==> src/rtl/puf_pkg.sv <==
`default_nettype none
// ============================================================================
// Module      : puf_pkg
// Description : Shared types and default constants for the RO-PUF challenger.
// Revision    : 1.0 - initial release
// ============================================================================
package puf_pkg;

    // Challenger sequencing states
    typedef enum logic [2:0] {
        ST_IDLE   = 3'd0,
        ST_CLEAR  = 3'd1,
        ST_RUN    = 3'd2,
        ST_SETTLE = 3'd3,
        ST_SAMPLE = 3'd4,
        ST_DONE   = 3'd5
    } state_t;

    localparam int DEF_N_BITS        = 8;
    localparam int DEF_SEL_W         = 4;
    localparam int DEF_CLR_CYCLES    = 2;
    localparam int DEF_MEAS_CYCLES   = 4095;
    localparam int DEF_SETTLE_CYCLES = 4;

    // Timers count 0..P-1, so the widest phase length P needs clog2(P) bits.
    function automatic int timer_width(input int clr, input int meas, input int settle);
        int m;
        m = clr;
        if (meas > m)   m = meas;
        if (settle > m) m = settle;
        return (m > 1) ? $clog2(m) : 1;
    endfunction

    localparam int DEF_TIMER_W = timer_width(DEF_CLR_CYCLES, DEF_MEAS_CYCLES, DEF_SETTLE_CYCLES);

endpackage
`default_nettype wire

==> src/rtl/puf_sync2.sv <==
`default_nettype none
// ============================================================================
// Module      : puf_sync2
// Description : Two-flop synchronizer for the asynchronous PUF comparison bit.
// Revision    : 1.0 - initial release
// ============================================================================
module puf_sync2 (
    input  logic clock,
    input  logic reset_n,
    input  logic d,
    output logic q
);

    logic meta;

    // Two-stage capture; first stage may go metastable, second resolves it
    always_ff @(posedge clock or negedge reset_n) begin
        if (!reset_n) begin
            meta <= 1'b0;
            q    <= 1'b0;
        end else begin
            meta <= d;
            q    <= meta;
        end
    end

endmodule
`default_nettype wire

==> src/rtl/puf_challenger.sv <==
`default_nettype none
// ============================================================================
// Module      : puf_challenger
// Description : Walks N_BITS oscillator-pair challenges through clear, run,
//               settle and sample phases and assembles the PUF response word.
// Revision    : 1.0 - initial release
// ============================================================================
module puf_challenger
    import puf_pkg::*;
#(
    parameter int N_BITS        = DEF_N_BITS,
    parameter int SEL_W         = DEF_SEL_W,
    parameter int CLR_CYCLES    = DEF_CLR_CYCLES,
    parameter int MEAS_CYCLES   = DEF_MEAS_CYCLES,
    parameter int SETTLE_CYCLES = DEF_SETTLE_CYCLES
) (
    input  logic              clock,
    input  logic              reset_n,
    input  logic              start,
    input  logic [SEL_W-1:0]  seed,
    input  logic              puf_in,
    output logic [SEL_W-1:0]  select1,
    output logic [SEL_W-1:0]  select2,
    output logic              ro_enable,
    output logic              ro_reset,
    output logic              busy,
    output logic              done,
    output logic [N_BITS-1:0] response
);

    localparam int TIMER_W = timer_width(CLR_CYCLES, MEAS_CYCLES, SETTLE_CYCLES);
    localparam int IDX_W   = (N_BITS > 1) ? $clog2(N_BITS) : 1;

    localparam logic [TIMER_W-1:0] CLR_LAST    = TIMER_W'(CLR_CYCLES - 1);
    localparam logic [TIMER_W-1:0] MEAS_LAST   = TIMER_W'(MEAS_CYCLES - 1);
    localparam logic [TIMER_W-1:0] SETTLE_LAST = TIMER_W'(SETTLE_CYCLES - 1);
    localparam logic [IDX_W-1:0]   IDX_LAST    = IDX_W'(N_BITS - 1);

    state_t             state;
    state_t             state_next;
    logic [TIMER_W-1:0] timer;
    logic [IDX_W-1:0]   idx;
    logic               puf_sync;

    puf_sync2 u_sync (
        .clock   (clock),
        .reset_n (reset_n),
        .d       (puf_in),
        .q       (puf_sync)
    );

    // State register
    always_ff @(posedge clock or negedge reset_n) begin
        if (!reset_n) begin
            state <= ST_IDLE;
        end else begin
            state <= state_next;
        end
    end

    // Next-state sequencing and Moore decode of the oscillator controls
    always_comb begin
        state_next = state;
        ro_reset   = 1'b0;
        ro_enable  = 1'b0;
        busy       = 1'b0;
        done       = 1'b0;
        unique case (state)
            ST_IDLE: begin
                if (start) state_next = ST_CLEAR;
            end
            ST_CLEAR: begin
                ro_reset = 1'b1;
                busy     = 1'b1;
                if (timer == CLR_LAST) state_next = ST_RUN;
            end
            ST_RUN: begin
                ro_enable = 1'b1;
                busy      = 1'b1;
                if (timer == MEAS_LAST) state_next = ST_SETTLE;
            end
            ST_SETTLE: begin
                busy = 1'b1;
                if (timer == SETTLE_LAST) state_next = ST_SAMPLE;
            end
            ST_SAMPLE: begin
                busy       = 1'b1;
                state_next = (idx == IDX_LAST) ? ST_DONE : ST_CLEAR;
            end
            ST_DONE: begin
                done       = 1'b1;
                state_next = ST_IDLE;
            end
            default: begin
                state_next = ST_IDLE;
            end
        endcase
    end

    // Phase timer: counts within a timed phase, restarts on every phase change
    always_ff @(posedge clock or negedge reset_n) begin
        if (!reset_n) begin
            timer <= '0;
        end else if (state_next != state) begin
            timer <= '0;
        end else if (state inside {ST_CLEAR, ST_RUN, ST_SETTLE}) begin
            timer <= timer + 1'b1;
        end
    end

    // Challenge index, oscillator selects and response assembly
    always_ff @(posedge clock or negedge reset_n) begin
        if (!reset_n) begin
            select1  <= '0;
            select2  <= '0;
            idx      <= '0;
            response <= '0;
        end else begin
            if (state == ST_IDLE && start) begin
                select1  <= seed;
                select2  <= seed + 1'b1;
                idx      <= '0;
                response <= '0;
            end else if (state == ST_SAMPLE) begin
                response[idx] <= puf_sync;
                if (idx != IDX_LAST) begin
                    // Next pair is two oscillators further on; wrap by truncation
                    idx     <= idx + 1'b1;
                    select1 <= select1 + SEL_W'(2);
                    select2 <= select1 + SEL_W'(3);
                end
            end
        end
    end

endmodule
`default_nettype wire

==> config.mk <==
export PLATFORM = ihp-sg13g2
export DESIGN_NAME = puf_challenger
export DESIGN_NICKNAME = d
export VERILOG_FILES = /design/src/rtl/puf_pkg.sv /design/src/rtl/puf_sync2.sv /design/src/rtl/puf_challenger.sv
export SDC_FILE = /design/constraint.sdc
export NUM_CORES = 1
export LEC_CHECK = 0
export BUFFER_PORTS_ARGS = -buffer_cell sg13g2_buf_2
export CAP_MARGIN = 25
export CORE_ASPECT_RATIO = 0.5
export CORE_UTILIZATION = 39
export CTS_CLUSTER_SIZE = 7
export DETAILED_ROUTE_END_ITERATION = 7
export PLACE_DENSITY_LB_ADDON = 0.3
export SETUP_SLACK_MARGIN = 0.02
export SLEW_MARGIN = 15
export SYNTH_ARGS = -nofsm -noshare
export SYNTH_HDL_FRONTEND = slang
export SYNTH_HIERARCHICAL = 1
export SYNTH_SLANG_ARGS = --single-unit
==> constraint.sdc <==
create_clock -name clock -period 1.2 [get_ports clock]
set_input_delay 0.36 -clock clock [delete_from_list [all_inputs] [get_ports clock]]
set_output_delay 0.36 -clock clock [all_outputs]
set_load 0.1 [all_outputs]
==> qor.yml, run 1 <==
outcome:
  outcome: "finished, final reports clean"
placement:
  place.detailed.hpwl_mm: 5.16
  gp_congestion: 0.464
  portBuffers: 27
  place_worst_setup_slack_ps: 47.3
logic_synthesis:
  synthesis.area_um2: 3740
  synth_compound_area_share_pct: 15.5
  muxShareOfSynthArea_pct: 1.94
  ys_types: 36
  yosys.area_share.simple_pct: 24.4
  yosys.area_share.xor_xnor_pct: 5.05
  syn_inst: 223
  netlist.area_leader.share_pct: 47.2
  yosysWarnings: 4
  synth_ff_type: "dfrbpq_1"
  synth_comb_area_leader: "simple AND/OR/NAND/NOR gates"
  synth_area_leader_cell: "dfrbpq_1"
  synth.avg_cell_area_um2: 16.8
  synth_seq_area_share_pct: 47.2
  synth_common_cells: "dfrbpq_1 (36), o21ai_1 (30), and2_1 (16)"
  ys_ff_latch: 36
  yosys-top-cells-area: "dfrbpq_1 (47%), o21ai_1 (7.3%), and2_1 (3.9%)"
  yosysMostFrequentCell: "dfrbpq_1"
  syn_nets: 231
final_layout:
  nNetsFinal: 298
  drive_above_1_share_pct: 24.4
  utilization_pct: 51.6
  fillers: 507
  area_growth_pct: 22.1
  num_antenna_cells: 0
flow_run:
  maxCapViolations: 0
clock_network:
  h-tree-depth: 3
  cts_tree: "built"
  cts.sinks: 36
  clkTransAtPathRegs_ps: 50
  cts_buffers: 9
  cts_root_buffer: "buf_4"
  clk_latency_ps: 230
  cts_max_path_buffers: 2
  ctsHoldBuffers: 0
routing:
  drcViolationCount: 0
  drt_iter0_drc: 119
  totalWireLength_mm: 7.15
  wl_metal4_um: 283
  dr_total_vias: 1887
  wl_per_cell_um: 24.2
  metal2_length_mm: 3.82
  dr_wl_metal3_mm: 3.05
  ant_nets: 0
  firstDrtPassIters: 4
  via_per_inst: 6.40
sta:
  fin_crit_ps: 1190
  worst_pin_slew_ps: 220
  holdWs_ps: 195
  slew_headroom_pct: 91.2
  hold_viol_final: 0
  drv_fanout: 0
  finalSetupViolCount: 0
  finalSetupTns_ps: 0
  fmax_mhz: 841
  skew_ps: 10.9
  setup_slack_ps: 11.1
  min_period_over_period_pct: 99.1
  finalMaxSlewViolations: 0
  rsz0062_at_grt: "yes"
critical_path:
  crit_type: "flip-flop to primary output"
  arrival_ps: 830
  start_kind: "flip-flop"
  worstPathMaxFanout: 2
  cp.required_ps: 840
  end_kind: "primary output"
grt:
  grt_pass1_wl_mm: 11.4
  antenna_found_initial: 0
  grt_pass1_vias: 1880
  grt_usage_pct: 5.48
  overflow: 0
  grt_max_degree: 9
power_and_ir_drop:
  cellLeakagePower_nw: 296
  irDropWorstVdd_uv: 7570
  power_density_nw_per_um2: 482
  power_mw: 2.20
floorplan:
  io_pins: 28
  start_util_pct: 42.2
  taps: 0
  core-area_um2: 8850
  die_h_um: 104
  dieArea_um2: 18100
  rows: 17
  die_x_um: 173
min_path:
  holdCritPathClass: "flip-flop to flip-flop"
[cells by family (layout without fill, tap and decap cells)]
logic type | after synthesis | in the layout
flip-flops | 36 | 36
AND/OR/NAND/NOR | 93 | 93
XOR/XNOR | 13 | 13
AO/OA/AOI/OAI | 56 | 56
multiplexers | 4 | 4
buffers and inverters | 21 | 93
[routing by layer]
metal   part of all wire (%)  track usage (%)
Metal5                     0                0
Metal4                   4.0                0
Metal3                    43             8.52
Metal2                    53             14.2
[layout by cell type, fill, tap and decap left out, drive strengths merged]
cell,synthesis,final
buf,14,82
dfrbpq,36,36
o21ai,30,30
and2,16,16
nand2,15,15
nand4,11,11
inv,7,11
xnor2,9,9
nand3,9,9
a21oi,9,9
a221oi,8,8
nand2b,7,7
a21o,7,7
nor2,6,6
nor3,6,6
nor2b,6,6
xor2,4,4
mux2,4,4
or2,4,4
nor4,4,4
or4,3,3
or3,3,3
a22oi,2,2
nand3b,1,1
and4,1,1
and3,1,1
[final cells by class]
class	instances	area, µm²	share of cell area, %
clock buffers	12	152	3.34
inverters	7	41.7	0.914
multi-input cells	166	1790	39.2
clock inverters	4	21.8	0.477
flip-flops and latches	36	1770	38.8
repair buffers	70	787	17.2
[report_power, final]
group | total [mW] | internal [mW] | switching [mW]
sequential | 1.55 | 1.54 | 0.00110
combinational | 0.0465 | 0.0200 | 0.0265
clock | 0.607 | 0.313 | 0.294
total | 2.20 | 1.88 | 0.322
[path summary, 6_finish.rpt]
path | start | endpoint | slack [ps] | depth (start not counted)
min | u_sync/meta$_DFF_PN0_ | u_sync/q$_DFF_PN0_ | 200 | 0
min reg2reg | u_sync/meta$_DFF_PN0_ | u_sync/q$_DFF_PN0_ | 200 | 0
max | state[2]$_DFF_PN0_ | busy | 10 | 3
min in group asynchronous | reset_n | timer[10]$_DFFE_PN0P_ | 370 | 1
max in group asynchronous | reset_n | state[1]$_DFF_PN0_ | 540 | 2
max reg2reg | state[1]$_DFF_PN0_ | select1[2]$_DFFE_PN0P_ | 100 | 8
[timing repair]
item / CTS / global route
setup endpoints to repair: 4 / 29
setup buffers: 7 / 7
pin swaps: 3 / 5
gates resized for setup: 7 / 9
[through the flow]
stage               area (µm²)  std cells
finish                    4570        295
floorplan                 3750        223
global route              4570        295
CTS                       4460        288
global placement          4190        265
detailed placement        4190        265
[state kept, by name, indices dropped and copies added (netlist names)]
register / cells
idx: 3
response: 8
select1: 4
select2: 4
state: 3
timer: 12
u_sync/meta: 1
u_sync/q: 1
[critical path, cell delays in order (launching register included)]
cell and delay, ps:
dfrbpq_2 210, buf_8 80, xnor2_1 170, buf_16 140
Power figures use the tool's default switching activity.
==> run 2: changes to the inputs <==
Settings changed: PLACE_DENSITY_LB_ADDON 0.3 to unset.
==> qor.yml, run 2 (synthesis results as in run 1) <==
critical_path:
  slowest_stage: "dfrbpq_2"
  crit_chain: "buf_2 > and3_2 > buf_16"
  timing.rr.start: "state[1]$_DFF_PN0_"
  cp.depth: 3
  cp_num_buf_inv: 2
  cp-startpoint: "state[0]$_DFF_PN0_"
  rrSetupSlack_ps: 90
  path_delay_family: "buffers and inverters"
  slowest_delay_ps: 210
  crit_type: "flip-flop to primary output"
  reg2reg_depth: 6
  start_kind: "flip-flop"
  worstPathMaxFanout: 6
  cp.required_ps: 840
  arrival_ps: 840
  end_kind: "primary output"
  crit_end: "done"
  r2r_end: "select2[3]$_DFFE_PN0P_"
final_layout:
  nNetsFinal: 294
  layout_commonest_cell: "buf_2"
  utilization_pct: 50.6
  top_regs: "timer x12, response x8"
  largest_register_ffs: 12
  layout.cells.non_filler: 291
  top_register: "timer"
  drive_above_1_share_pct: 24.4
  final_cell_mix: "buf_2 (34), dfrbpq_1 (32), o21ai_1 (30)"
  num_antenna_cells: 0
  area_growth_pct: 19.8
  fillers: 530
grt:
  grt_pass1_vias: 1892
  overflow: 0
  grt_usage_pct: 5.83
  grt_max_degree: 9
  antenna_found_initial: 0
  grt_pass1_wl_mm: 11.9
clock_network:
  clkTransAtPathRegs_ps: 40
  ctsHoldBuffers: 0
  cts_root_buffer: "buf_4"
  cts_tree: "built"
  clk_latency_ps: 230
  cts_max_path_buffers: 2
  h-tree-depth: 3
  cts_buffers: 9
  cts.sinks: 36
sta:
  fmax_mhz: 834
  slew_headroom_pct: 91.3
  min_period_over_period_pct: 99.9
  finalSetupViolCount: 0
  skew_ps: 11.5
  holdWs_ps: 195
  worst_pin_slew_ps: 217
  fin_crit_ps: 1200
  finalSetupTns_ps: 0
  finalMaxSlewViolations: 0
  rsz0062_at_grt: "yes"
  hold_viol_final: 0
  drv_fanout: 0
power_and_ir_drop:
  cellLeakagePower_nw: 296
  power_mw: 2.20
  power_density_nw_per_um2: 491
  irDropWorstVdd_uv: 7000
routing:
  drcViolationCount: 0
  via_per_inst: 6.31
  totalWireLength_mm: 7.20
  wl_per_cell_um: 24.8
  drt_iter0_drc: 131
  firstDrtPassIters: 4
  dr_total_vias: 1837
  ant_nets: 0
floorplan:
  rows: 17
  core-area_um2: 8850
  dieArea_um2: 18100
  start_util_pct: 42.2
  io_pins: 28
  die_x_um: 173
  die_h_um: 104
  taps: 0
flow_run:
  maxCapViolations: 0
placement:
  place.detailed.hpwl_mm: 5.24
  portBuffers: 27
  gp_congestion: 0.458
  place_inst: 266
outcome:
  outcome: "finished, final reports clean"
min_path:
  holdCritPathClass: "flip-flop to flip-flop"
[run 2: how the worst min path moves through the flow]
stage | startpoint | to | slack, ps | cells after the start
after CTS | u_sync/meta$_DFF_PN0_ | u_sync/q$_DFF_PN0_ | 200 | 0
final | u_sync/meta$_DFF_PN0_ | u_sync/q$_DFF_PN0_ | 200 | 0
after floorplan | u_sync/meta$_DFF_PN0_ | u_sync/q$_DFF_PN0_ | 180 | 0
after detailed placement | u_sync/meta$_DFF_PN0_ | u_sync/q$_DFF_PN0_ | 180 | 0
after global placement | u_sync/meta$_DFF_PN0_ | u_sync/q$_DFF_PN0_ | 180 | 0
after global routing | puf_in | u_sync/meta$_DFF_PN0_ | 190 | 1
[run 2: through the flow]
stage | worst slack [ps] | instance area [µm²]
floorplan | -288 | 3750
global placement | 42.8 | 4180
detailed placement | 39.2 | 4180
CTS | -23.1 | 4410
global route | -78.6 | 4480
finish | 0.695 | 4480
[run 2: timing repair]
item	4_1_cts	5_1_grt
setup endpoints to repair	4	19
resized for setup	9	5
pin swaps	4	6
endpoints found under the hold margin	0	0
setup buffers	4	5
[run 2: cell type report]
cell class              instances  area (µm²)  share of cell area, %
flip-flops and latches         36        1770                   39.5
repair buffers                 66         704                   15.7
inverters                       7        39.9                  0.891
multi-input cells             166        1790                   40.0
clock inverters                 4        21.8                  0.486
clock buffers                  12         152                   3.40
[run 2: metal layers]
layer	routed length (µm)	share of wire, %	GRT usage, %	vias up
Metal1	-	-	-	958
Metal5	32	0.44	0	-
Metal2	4020	56	15.5	842
Metal4	136	1.9	0	2
Metal3	3010	42	8.72	35
[run 2: power by group]
| part | internal (mW) | switching (mW) |
|---|---|---|
| clock | 0.313 | 0.302 |
| sequential | 1.54 | 0.000891 |
| combinational | 0.0148 | 0.0264 |
==> run 3: changes to the inputs <==
Settings changed: BUFFER_PORTS_ARGS -buffer_cell sg13g2_buf_2 to -buffer_cell sg13g2_buf_4.
==> qor.yml, run 3 (synthesis results as in run 1) <==
final_layout:
  layout.cells.non_filler: 298
  largest_register_ffs: 12
  final_cell_mix: "buf_1 (38), buf_4 (36), dfrbpq_1 (31)"
  top_register: "timer"
  drive_above_1_share_pct: 22.5
  utilization_pct: 52.2
  nNetsFinal: 304
  top_regs: "timer x12, response x8"
  layout_commonest_cell: "buf_1"
  num_antenna_cells: 0
  area_growth_pct: 23.5
clock_network:
  cts_max_path_buffers: 2
  clk_latency_ps: 220
  cts_buffers: 9
  cts_tree: "built"
  cts.sinks: 36
  clkTransAtPathRegs_ps: 40
  h-tree-depth: 3
  cts_root_buffer: "buf_4"
routing:
  totalWireLength_mm: 7.05
  ant_nets: 0
  drcViolationCount: 0
  via_per_inst: 6.22
  wl_per_cell_um: 23.7
  drt_iter0_drc: 100
  firstDrtPassIters: 4
  dr_total_vias: 1855
critical_path:
  worstPathMaxFanout: 6
  cp.required_ps: 840
  start_kind: "flip-flop"
  crit_type: "flip-flop to primary output"
  end_kind: "primary output"
  arrival_ps: 790
sta:
  slew_headroom_pct: 90.1
  worst_pin_slew_ps: 248
  skew_ps: 6.59
  finalSetupTns_ps: 0
  finalSetupViolCount: 0
  fin_crit_ps: 1150
  finalMaxSlewViolations: 0
  hold_viol_final: 0
  holdWs_ps: 199
  fmax_mhz: 870
  rsz0062_at_grt: "yes"
  min_period_over_period_pct: 95.8
  drv_fanout: 0
outcome:
  outcome: "finished, final reports clean"
power_and_ir_drop:
  cellLeakagePower_nw: 291
  power_density_nw_per_um2: 468
  irDropWorstVdd_uv: 5640
  power_mw: 2.16
grt:
  overflow: 0
  grt_usage_pct: 5.46
  grt_pass1_wl_mm: 11.5
  antenna_found_initial: 0
  grt_max_degree: 9
  grt_pass1_vias: 1906
floorplan:
  rows: 17
  io_pins: 28
  die_h_um: 104
  core-area_um2: 8850
  taps: 0
  die_x_um: 173
  dieArea_um2: 18100
  start_util_pct: 42.2
placement:
  portBuffers: 27
  place_inst: 269
  gp_congestion: 0.465
  place.detailed.hpwl_mm: 5.20
flow_run:
  maxCapViolations: 0
min_path:
  holdCritPathClass: "flip-flop to flip-flop"
## run 3: cell type report
class	count	area [µm²]
clock buffers	9	131
clock inverters	4	21.8
fillers	512	4230
inverters	7	39.9
multi-input cells	166	1780
flip-flops and latches	36	1770
repair buffers	76	876
## run 3: what timing repair did
action                     in CTS  in global routing
pin swaps                       1                  9
gates resized for setup         8                  6
setup buffers                   3                 13
cloned                          0                  0
hold buffers                    0                  0
setup endpoints to repair       4                 26
## run 3: power breakdown
group | switching, mW | internal [mW]
registers | 0.00113 | 1.55
clock network | 0.281 | 0.285
logic | 0.0264 | 0.0232
## run 3: worst paths after layout
kind	start	to	slack (ps)	cells after the start
hold / removal	u_sync/meta$_DFF_PN0_	u_sync/q$_DFF_PN0_	200	0
setup reg to reg	timer[3]$_DFFE_PN0P_	timer[10]$_DFFE_PN0P_	110	4
setup / recovery	state[0]$_DFF_PN0_	ro_reset	50	3
max in group asynchronous	reset_n	timer[0]$_DFFE_PN0P_	570	2
hold reg to reg	u_sync/meta$_DFF_PN0_	u_sync/q$_DFF_PN0_	200	0
min in group asynchronous	reset_n	timer[10]$_DFFE_PN0P_	320	1
## run 3: worst max-delay path, cell delays in order (launching register included)
cell and delay (ps):
dfrbpq_2 220, nor2b_2 120, and2_2 130, buf_16 90
## run 3: through the flow
step	setup slack (ps)	cell area, µm²
3_5_place_dp	36.5	4250
2_1_floorplan	-288	3750
6_report	49.9	4620
4_1_cts	20.7	4470
5_1_grt	-3.82	4620
3_3_place_gp	71.9	4250
## run 3: per-layer routing
metal	wire, µm	track usage, %	part of all wire [%]
Metal2	3810	14.2	54
Metal3	3130	8.44	44
Metal4	113	0	1.6
Metal5	0	0	0
